===== src/rtl/truncar_sat.sv =====
// Two-stage rounding/saturating narrower: product-format sample (2N bits, 2F fraction)
// to N-bit Q(M.F). Stage 1 rounds and flags overflow, stage 2 clips and presents.
module truncar_sat #(
  parameter int N = 16,
  parameter int M = 7,
  parameter int F = 8
) (
  input  logic                  clk,
  input  logic                  rst_n,
  input  logic                  in_valid,
  output logic                  in_ready,
  input  logic signed [2*N-1:0] entrada,
  input  logic                  round_en,
  output logic                  out_valid,
  input  logic                  out_ready,
  output logic signed [N-1:0]   salida,
  output logic                  sat,
  output logic [15:0]           sat_count,
  input  logic                  clr_count
);

  localparam int RW  = 2*N + 1;
  localparam int TOP = 2*F + M;
  localparam logic [RW-1:0] HALF = RW'(1) << (F-1);

  // valid/ready: a beat moves on a rising edge where valid && ready; valid holds
  // its data stable until accepted, ready never depends on the same-side valid.

  logic [RW-1:0] r_next;
  logic          ovf_next;
  logic          unused_frac;

  logic          v1;
  logic [N-1:0]  hi1;
  logic          neg1;
  logic          ovf1;

  logic          load1;
  logic          load2;

  // One extra bit of headroom means the half-LSB add can never wrap.
  assign r_next      = {entrada[2*N-1], entrada} + (round_en ? HALF : '0);
  assign ovf_next    = !((&r_next[RW-1:TOP]) || !(|r_next[RW-1:TOP]));
  assign unused_frac = ^r_next[F-1:0];

  assign load2    = !out_valid || out_ready;
  assign load1    = !v1 || load2;
  assign in_ready = !v1 || !out_valid || out_ready;

  always_ff @(posedge clk or negedge rst_n) begin
    if (!rst_n) begin
      v1        <= 1'b0;
      hi1       <= '0;
      neg1      <= 1'b0;
      ovf1      <= 1'b0;
      out_valid <= 1'b0;
      salida    <= '0;
      sat       <= 1'b0;
      sat_count <= '0;
    end else begin
      if (load1) begin
        v1 <= in_valid;
        if (in_valid) begin
          hi1  <= r_next[TOP:F];
          neg1 <= r_next[RW-1];
          ovf1 <= ovf_next;
        end
      end
      if (load2) begin
        out_valid <= v1;
        if (v1) begin
          salida <= ovf1 ? {neg1, {(N-1){!neg1}}} : hi1;
          sat    <= ovf1;
        end
      end
      if (clr_count)
        sat_count <= '0;
      else if (out_valid && out_ready && sat && (sat_count != 16'hFFFF))
        sat_count <= sat_count + 16'd1;
    end
  end

endmodule


===== config.mk =====
export PLATFORM = ihp-sg13g2
export DESIGN_NAME = truncar_sat
export DESIGN_NICKNAME = d
export VERILOG_FILES = /design/src/rtl/truncar_sat.sv
export SDC_FILE = /design/constraint.sdc
export NUM_CORES = 1
export LEC_CHECK = 0
export BUFFER_PORTS_ARGS = -buffer_cell sg13g2_buf_4
export CORE_MARGIN = 20
export CORE_UTILIZATION = 38
export DETAILED_ROUTE_END_ITERATION = 6
export PLACE_DENSITY = 0.62
export SYNTH_ARGS = -nofsm -noshare
export SYNTH_HDL_FRONTEND = slang
export SYNTH_SLANG_ARGS = --single-unit

===== constraint.sdc =====
create_clock -name clk -period 1.23 [get_ports clk]
set_clock_uncertainty 0.1 [all_clocks]
set_input_delay 0.0615 -clock clk [delete_from_list [all_inputs] [get_ports clk]]
set_output_delay 0.0615 -clock clk [all_outputs]
set_load 0.01 [all_outputs]

Yosys cells after proc, flatten, opt, wreduce, memory -nomap -nowiden
Index checks and enable logic that the tools add are counted.

operators by class
  multiplexer cells = 4
  $add $sub $neg = 2
  equal/unequal tests = 1
  reductions and logical operators = 18

operator list
  operator                                                          count
  16-bit two-way mux                                                3
  32-bit by 9-bit adder with 33-bit output                          1
  16-bit by 1-bit adder with 16-bit output (second input constant)  1
  16-bit != test (second input constant)                            1
  10-bit AND reduction                                              1
  10-bit OR reduction                                               1
  8-bit two-way mux                                                 1
  1-bit logical NOT                                                 5
  1-bit logical OR                                                  5
  2-bit AND reduction                                               2
  1-bit logical AND                                                 3
  2-bit nonzero test                                                1

word-level totals
  input bits = 38
  logic and storage cells = 33
  output and inout bits = 35
  flip-flop bits (word level) = 53

Longest topological paths before layout
Gate-level depths: netlist (run 1).

  word-level depth = 6
  depth in mapped cells = 6
  depth with buffers taken out = 4

Worst setup path after synthesis (run 1)
OpenSTA, ideal clock, no wires.

  path type = register to register
  start point = register sat_count[0]
  end point = register sat_count[14]
  period minus slack after synthesis = 1,187 ps
  setup time = 138 ps
  slack = 43 ps
  required time = 992 ps
  data arrival time = 949 ps
  buffers on the path = 2
  stages on the path, launching flop included = 7
  cell sequence = dfrbpq_1 -> and3_1 -> buf_2 -> and4_1 -> buf_8 -> nand4_1 -> a221oi_1

between the ends
  word-level cells in the longest chain between the ends = 3
  elaborated cells on any way between the ends = 6
  classes of those cells = 1 x add/sub; 1 x eq/ne; 2 x mux; 2 x reduce/logical

RTL lines
  element                                                                            RTL line  RTL
  start: declaration                                                                 18        output logic [15:0] sat_count,
  start signal: assignment                                                           79        sat_count <= sat_count + 16'd1;
  16-bit by 1-bit adder with 16-bit output / 16-bit != test (equally long branches)  79, 78
  16-bit two-way mux / 1-bit logical AND (equally long branches)                     78        else if (out_valid && out_ready && sat && (sat_count != 16'hFFFF))
  16-bit two-way mux / 2-bit nonzero test (equally long branches)                    --

Parallel ways exist; a longest one is shown, timed or not. The select of a mux whose other input is x is not followed.
A chain may end at the register's enable or synchronous reset.

Worst setup path after layout (run 1)
  start point = input entrada[8]
  end point = register hi1[5]

between the ends
  word-level cells in the longest chain between the ends = 1

RTL lines
  element                                   RTL line  RTL
  start: declaration                        12        input logic signed [2*N-1:0] entrada,
  32-bit by 9-bit adder with 33-bit output  42        assign r_next = {entrada[2*N-1], entrada} + (round_en ? HALF : '0);
  end signal: assignment                    64        hi1 <= r_next[TOP:F];
  end: declaration                          34        logic [N-1:0] hi1;

Every way passes these cells.

==> reports/metrics.cfg, run 1 <==
[outcome]
status = finished with violations
violations = negative hold slack

[timing]
max_freq_ghz = 0.849
tightest_slew_ns = 0.225
drv_fanout = 0
worst_slack_ns = 0.0525
rsz0062_at_grt = yes
hold_ws_ns = -0.00404
drv_slew = 0
finalSetupTns_ns = 0
setup_violations = 0
finalHoldViolCount = 1
slew_headroom_pct = 91.0
post-route-period-util_pct = 95.7
period_minus_slack_ns = 1.18

[grt]
grt_max_degree = 9
metal3_usage_pct = 9.27
antenna_found_initial = 0
grt_pass1_vias = 2698
grt_pass1_wl_mm = 16.1
grt.metal2_usage_pct = 14.8
grt_overflow_total = 0
grtUsageTotal_pct = 5.84
use_metal4_pct = 0
busiest_layer = Metal2

[synthesis]
synth-main-ff-cell = dfrbpq_1
yosysSeqAreaShare_pct = 51.4
netlist_instances = 305
synthesis.nets = 343
syn_area_sq_um = 5050
syn_avg_cell_area_sq_um = 16.6
ys_seq_elements = 53
yosysUniqueCellTypes = 30
yosys_warnings = 1

[placement]
portBuffers = 65
dp_slack_ns = 0.0450
place_congestion = 0.544
dp_hpwl_mm = 8.01

[clock_tree]
cts_buffers = 9
clk_pin_slew_ns = 0.05
root_buffer = buf_4
clk_latency_ns = 0.24
clk_path_buf_depth = 2
cts_max_level = 3
cts_sinks = 53
cts_tree = done

[setup_path]
cp-start-kind = input port
reg2reg_to = sat_count[10]
path_buf_inv = 3
crit_path_top_delay_cell = dlygate4sd3_1
cp.required_ns = 1.24
slowest_delay_ns = 0.35
endpoint_kind = register
critPathTopFamily = buffers and inverters
cp_max_fo = 5
crit_chain = dlygate4sd3_1 -> buf_4 -> and4_1 -> buf_1 -> nand4_1 -> xor2_1 -> o21ai_1
regToRegSetupSlack_ns = 0.06
critPathKind = in2reg
worstRegToRegCells = 5
arrival_ns = 1.18
r2r-start = sat_count[3]

[routing]
drt_wl_total_mm = 10.2
drtAntennaViolNets = 0
routed_via_density = 5.79
drtIter0Drc = 85
dr_wl_metal4_microns = 80
drc_errors = 0
first_pass_iters = 4
avgRoutedWirePerCell_microns = 22.8
vias = 2601
metal2Wirelength_mm = 5.65
dr_wl_metal3_mm = 4.50

[floorplanning]
fp-row-count = 29
coreArea_sq_um = 12600
num_tap_cells = 0
pin_count = 73
die_w_microns = 155
dieHeight_microns = 155
start_util_pct = 40.2
dieArea_sq_um = 24100

[min_path]
hold_start = round_en
hp-class = in2reg
whs_endpoint = hi1[1]
hold_depth = 4

[final_layout]
fillers = 703
nNetsFinal = 486
num_antenna_cells = 0
area_growth_pct = 35.3
layout-drive-gt1-share_pct = 20.9

[pwr]
leakagePower_uw = 0.404
power_uw = 3810
p_per_area_nw_per_um2 = 557
peakVddDrop_mv = 8.19

[flow_run]
maxCapViolCount = 0

==> metrics by stage <==
step | utilization [%] | cell area [sq um] | hold slack (ns) | cells
5_1_grt | 54.4 | 6830 | 0.00390 | 449
6_report | 54.4 | 6830 | -0.00404 | 449
3_3_place_gp | 49.7 | 6250 | 0.162 | 408
2_1_floorplan | - | 5050 | 0.0583 | 305
3_5_place_dp | 49.8 | 6260 | 0.159 | 409
4_1_cts | 53.7 | 6750 | 0.000259 | 442
==> routing by layer <==
layer   up-vias  part of all wire (%)
Metal1     1422                     -
Metal2     1144                    55
Metal3       33                    44
Metal4        2                  0.78
Metal5        -                  0.12
==> registers in the layout, indices dropped and copies added (netlist names) <==
| name | flops |
|---|---|
| hi1 | 16 |
| v1 | 1 |
| ovf1 | 1 |
| salida | 16 |
| out_valid | 1 |
| neg1 | 1 |
| sat | 1 |
| sat_count | 16 |
==> worst reg2reg max path, stage delays in order, from the launching register on <==
cell and delay, ns:
dfrbpq_2 0.21, and4_1 0.20, and4_1 0.20, buf_2 0.13, nand3b_1 0.11, a21oi_2 0.09
==> worst max-delay path by stage <==
stage	start	to	slack, ns	depth (start not counted)
after floorplan	sat_count[0]	sat_count[14]	0.04	6
after global placement	sat	sat_count[12]	0.07	5
after detailed placement	sat	sat_count[10]	0.04	5
after CTS	sat	sat_count[10]	0.002	5
after global routing	sat_count[6]	sat_count[10]	0.001	5
final	entrada[8]	hi1[5]	0.05	7
==> placed cells by master, fill, tap and decap left out <==
master and instances:
dlygate4sd3_1 21, a21oi_2 1, or3_2 2, and3_2 2
nor2_1 12, mux2_1 5, a221oi_1 2, nor2b_1 3
o21ai_1 57, nor4_2 1, nand3_1 14, inv_1 13
nor4_1 8, xnor2_1 6, and3_1 7, buf_2 6
nand3b_1 3, buf_4 77, nand4_1 13, nand2_2 2
and4_1 5, nand2b_1 5, a21oi_1 11, buf_8 2
a21o_1 1, or4_1 4, buf_1 53, or2_1 1
dfrbpq_2 1, nor3_1 7, nand2_1 44, and2_1 2
xor2_1 6, dfrbpq_1 52
==> layout make-up <==
| cell class | count | area, sq um | area share (%) |
|---|---|---|---|
| repair buffers | 150 | 1820 | 26.6 |
| inverters | 10 | 54.4 | 0.796 |
| clock inverters | 3 | 16.3 | 0.239 |
| clock buffers | 9 | 131 | 1.91 |
| multi-input cells | 224 | 2220 | 32.5 |
| flip-flops and latches | 53 | 2600 | 38.0 |
==> synthesized netlist by cell type, types with 7 or more instances <==
| cell | number | share of area, % |
|---|---|---|
| nor2_1 | 12 | 1.7 |
| buf_1 | 9 | 1.3 |
| o21ai_1 | 57 | 10 |
| nor3_1 | 7 | 1.3 |
| a21oi_1 | 12 | 2.2 |
| dfrbpq_1 | 53 | 51 |
| nand4_1 | 13 | 2.8 |
| nand2_1 | 45 | 6.5 |
| inv_1 | 10 | 1.1 |
| nor4_1 | 8 | 1.7 |
| and3_1 | 9 | 2.3 |
| nand3_1 | 14 | 2.5 |
==> what timing repair did <==
item,4_1_cts,5_1_grt
setup buffers,0,7
resized for setup,0,10
endpoints found under the hold margin,24,0
hold buffers,21,0
setup endpoints to repair,0,19
==> power by group <==
| part | internal (uW) | switching, uW |
|---|---|---|
| clock network | 277 | 362 |
| registers | 2540 | 69.3 |
| logic | 305 | 256 |
==> logic make-up after synthesis <==
family,share of synthesized area [%]
AND/OR/NAND/NOR,25.3
XOR/XNOR,3.45
multiplexers,1.80
AO/OA/AOI/OAI,13.2
flip-flops,51.4
buffers and inverters,4.88
(Power assumes the default switching activity.)
==> inputs of run 2 (changes only) <==
Settings changed: CORE_ASPECT_RATIO set to 1.2.
==> run 2 against run 1 <==
The flow now finishes without violations. Hold slack improved by 0.023 ns. Sequential power about the same. Combinational power increased by 0.9%. Cell count decreased by 0.45%. Fmax decreased by 2.9%. Total power decreased by 0.17%. Final area increased by 0.50%. Register-to-register slack about the same. Critical path depth increased by 1. Critical endpoint is now hi1[15].
==> reports/metrics.cfg, run 2 (synthesized netlist as in run 1, its figures left out) <==
[floorplanning]
dieArea_sq_um = 24200
start_util_pct = 39.9
coreArea_sq_um = 12700
num_tap_cells = 0
fp-row-count = 32
die_w_microns = 145
dieHeight_microns = 166
pin_count = 73

[clock_tree]
clk_pin_slew_ns = 0.05
cts_sinks = 53
clk_latency_ns = 0.23
cts_buffers = 9
cts_tree = done
root_buffer = buf_4
cts_max_level = 3
clk_path_buf_depth = 2

[placement]
place_congestion = 0.560
placedCellCount = 406
dp_slack_ns = 0.0255
placed_area_sq_um = 6290
dp_hpwl_mm = 7.97
portBuffers = 65

[setup_path]
arrival_ns = 1.23
reg2reg_to = sat_count[13]
regToRegSetupSlack_ns = 0.06
cp_max_fo = 7
worstRegToRegCells = 5
cp.required_ns = 1.25
r2r-start = sat_count[2]
endpoint_kind = register
cp-start-kind = input port
critPathKind = in2reg

[final_layout]
utilization_pct = 54.3
top_regs = hi1 (16), salida (16), sat_count (16)
fin_cells = 447
layout_common_cells = buf_4, o21ai_1, dfrbpq_1
num_antenna_cells = 0
final_common_cell = buf_4
area_growth_pct = 35.9
fin_area_sq_um = 6870
nNetsFinal = 484
layout-drive-gt1-share_pct = 21.3
fillers = 714

[timing]
slew_headroom_pct = 91.0
setup_violations = 0
tightest_slew_ns = 0.225
finalSetupTns_ns = 0
drv_slew = 0
rsz0062_at_grt = yes
drv_fanout = 0
max_freq_ghz = 0.825
finalHoldViolCount = 0
post-route-period-util_pct = 98.6
period_minus_slack_ns = 1.21
worst_slack_ns = 0.0177

[outcome]
status = complete, no violations

[routing]
drt_wl_total_mm = 10.1
dr_wl_metal4_microns = 185
drtIter0Drc = 148
drtAntennaViolNets = 0
first_pass_iters = 4
vias = 2587
avgRoutedWirePerCell_microns = 22.6
routed_via_density = 5.79
metal2Wirelength_mm = 5.41
dr_wl_metal3_mm = 4.50
drc_errors = 0

[pwr]
p_clk_share_pct = 16.5
power_frac_seq_pct = 68.7
leakagePower_uw = 0.410
swShare_pct = 17.6
pwr-share-comb_pct = 14.9
p_per_area_nw_per_um2 = 554
internal_power_uw = 3130
peakVddDrop_mv = 8.81
p_switching_uw = 670

[grt]
metal3_usage_pct = 8.85
grt_max_degree = 9
busiest_layer = Metal2
grt.metal2_usage_pct = 14.5
grt_overflow_total = 0
grt_pass1_vias = 2544
grtUsageTotal_pct = 5.67
antenna_found_initial = 0
grt_pass1_wl_mm = 15.8
use_metal4_pct = 0

[min_path]
hp-class = in2reg
whs_endpoint = hi1[7]
hold_depth = 4
hold_start = entrada[15]

[flow_run]
maxCapViolCount = 0

==> run 2: routing by layer <==
layer | vias to the layer above | part of all wire (%)
Metal1 | 1413 | -
Metal2 | 1128 | 54
Metal3 | 46 | 45
Metal4 | 0 | 1.8
Metal5 | - | 0
==> run 2: repair_timing <==
action | CTS | global route
setup endpoints to repair | 3 | 14
resized for setup | 1 | 6
hold endpoints to repair | 28 | 0
pin swaps | 0 | 8
hold buffers | 22 | 0
setup buffers | 0 | 8
==> run 2: how the worst max path moves through the flow <==
stage                   from             to  slack (ns)
3_3_place_gp    sat_count[6]   sat_count[6]        0.06
6_report          entrada[9]        hi1[15]        0.02
2_1_floorplan   sat_count[0]  sat_count[14]        0.04
4_1_cts         sat_count[6]  sat_count[13]        0.02
3_5_place_dp   sat_count[14]   sat_count[7]        0.03
5_1_grt         sat_count[2]  sat_count[13]       -0.02
==> run 2: power by group through the flow <==
stage	clock network, uW	registers (uW)	logic [uW]
after detailed placement	0	2640	526
after CTS	656	2610	573
after floorplan	0	2650	177
after global placement	0	2640	518
after global routing	716	2630	622
final	626	2610	566
==> run 2: metrics by stage <==
stage               hold slack [ns]  power [uW]
floorplan                    0.0583        2820
global placement              0.125        3160
detailed placement            0.129        3170
CTS                          0.0103        3840
global route                 0.0136        3960
finish                       0.0191        3800
==> run 2: cell type report <==
| cell class | count | area (sq um) | area share [%] |
|---|---|---|---|
| Clock buffer | 9 | 131 | 1.90 |
| Timing Repair Buffer | 148 | 1860 | 27.1 |
| Multi-Input combinational cell | 224 | 2210 | 32.2 |
| Clock inverter | 3 | 16.3 | 0.238 |
| Sequential cell | 53 | 2600 | 37.8 |
| Inverter | 10 | 54.4 | 0.792 |
==> run 2: worst max-delay path: stages <==
cell and delay, ns:
dlygate4sd3_1 0.35, buf_4 0.10, and4_1 0.17, nand3_1 0.11, buf_2 0.13, buf_1 0.09
or4_1 0.18, nand3_1 0.04
==> inputs of run 3 (changes only) <==
Settings changed: CTS_BUF_LIST set to sg13g2_buf_4 sg13g2_buf_8, GPL_TIMING_DRIVEN set to 0.
==> run 3 against run 2 <==
Combinational power hardly changed. Die area did not move. Final area increased by 2.5%. The flow now finishes with violations (negative setup slack). Critical path type is now reg2reg. Setup slack got worse by 0.048 ns. Highest routed layer is now Metal5. Hold slack lost 0.0015 ns. Sequential power about the same. Non-clock buffer count up 9. Cell count rose by 2.0%.
==> reports/metrics.cfg, run 3 (synthesized netlist as in run 1, its figures left out) <==
[flow_run]
maxCapViolCount = 0

[setup_path]
critPathKind = reg2reg
crit_start = sat_count[0]
endpoint_kind = register
arrival_ns = 1.26
worstRegToRegCells = 7
crit_path_top_delay_cell = dfrbpq_2
critPathTopFamily = simple AND/OR/NAND/NOR gates
reg2reg_to = sat_count[13]
regToRegSetupSlack_ns = -0.03
r2r-start = sat_count[0]
crit_chain = and3_1 -> buf_2 -> and4_1 -> buf_8 -> buf_1 -> nand4_1 -> a21oi_1
cp-start-kind = register
slowest_delay_ns = 0.21
cp_max_fo = 6
path_buf_inv = 3
cp.required_ns = 1.23

[floorplanning]
dieHeight_microns = 166
start_util_pct = 39.9
fp-row-count = 32
dieArea_sq_um = 24200
pin_count = 73
coreArea_sq_um = 12700
num_tap_cells = 0
die_w_microns = 145

[clock_tree]
root_buffer = buf_4
cts_buffers = 9
cts_max_level = 3
clk_pin_slew_ns = 0.05
clk_path_buf_depth = 2
clk_latency_ns = 0.23
cts_tree = done
cts_sinks = 53

[outcome]
status = finished with violations
violations = negative setup slack

[pwr]
peakVddDrop_mv = 6.88
p_per_area_nw_per_um2 = 542
power_uw = 3820
leakagePower_uw = 0.398

[routing]
drtIter0Drc = 153
routed_via_density = 5.89
drtAntennaViolNets = 0
first_pass_iters = 4
avgRoutedWirePerCell_microns = 24.4
vias = 2687
drt_wl_total_mm = 11.1
metal2Wirelength_mm = 6.05
drc_errors = 0
dr_wl_metal3_mm = 4.67
dr_wl_metal4_microns = 373
highest_layer = Metal5

[final_layout]
num_antenna_cells = 0
layout_common_cells = buf_4, o21ai_1, buf_1
final_common_cell = buf_4
top_regs = hi1 (16), salida (16), sat_count (16)
layout-drive-gt1-share_pct = 26.1
nNetsFinal = 493
utilization_pct = 55.6
area_growth_pct = 39.4

[grt]
antenna_found_initial = 0
grt_pass1_wl_mm = 17.4
grtUsageTotal_pct = 6.24
grt_pass1_vias = 2668
grt_overflow_total = 0
grt_max_degree = 9

[placement]
place_congestion = 0.552
dp_hpwl_mm = 8.40
portBuffers = 64
dp_slack_ns = -0.308

[timing]
finalHoldViolCount = 0
max_freq_ghz = 0.794
drv_fanout = 0
worst_slack_ns = -0.0301
drv_slew = 0
post-route-period-util_pct = 102
rsz0062_at_grt = yes
tightest_slew_ns = 0.285
slew_headroom_pct = 88.6
setup_violations = 3
period_minus_slack_ns = 1.26

[min_path]
hold_depth = 4
hold_start = entrada[10]
hp-class = in2reg
whs_endpoint = hi1[5]

## run 3: cell count changes in the layout (fill, tap and decap cells not counted), moves of 2 or more
cell / delta
dfrbpq_1: -14
dfrbpq_2: +14
buf_4: +7
buf_1: +4
nor3_1: -4
nor3_2: +4
buf_2: -2
## run 3: worst max path at each step
stage | end | slack [ns] | cells after the start
2_1_floorplan | sat_count[14] | 0.04 | 6
3_3_place_gp | sat_count[4] | -0.11 | 5
4_1_cts | sat_count[14] | 0.0004 | 6
3_5_place_dp | sat_count[5] | -0.31 | 6
5_1_grt | sat_count[13] | -0.06 | 7
6_report | sat_count[13] | -0.03 | 7
## run 3: per-stage QoR
| step | setup TNS [ns] | cells | cell area (sq um) | hold WS (ns) |
|---|---|---|---|---|
| floorplan | 0 | 305 | 5050 | 0.0583 |
| global placement | -0.859 | 369 | 5980 | 0.157 |
| detailed placement | -3.90 | 391 | 6140 | 0.160 |
| CTS | 0 | 436 | 6800 | 0.00624 |
| global route | -0.448 | 456 | 7040 | 0.0127 |
| finish | -0.0324 | 456 | 7040 | 0.0175 |
## run 3: power by group
| part | switching [uW] | internal (uW) |
|---|---|---|
| Clock | 355 | 277 |
| Combinational | 259 | 309 |
| Sequential | 73.8 | 2540 |
## run 3: layout make-up
class | count | area [sq um]
fill | 713 | 5610
multi-input combinational | 224 | 2250
sequential | 53 | 2620
clock buffer | 9 | 131
timing repair buffer | 139 | 1760
clock inverter | 3 | 16.3
inverter | 10 | 54.4
buffer | 18 | 209
## run 3: worst register-to-register path, stage delays in order, from the launching register on
cell	delay, ns
dfrbpq_2	0.21
and3_1	0.12
buf_2	0.10
and4_1	0.19
buf_8	0.09
buf_1	0.11
nand4_1	0.12
a21oi_1	0.09
## run 3: repair_timing
item | CTS | global route
resized for setup | 17 | 22
gates cloned | 0 | 0
pin swaps | 6 | 14
setup endpoints to repair | 28 | 34
hold buffers | 23 | 0
setup buffers | 10 | 20
hold endpoints to repair | 20 | 0
## run 3: per-layer routing
layer   vias up  GRT usage, %
Metal5        -             0
Metal2     1188          16.7
Metal3       62          9.13
Metal1     1435             -
Metal4        2        0.0379
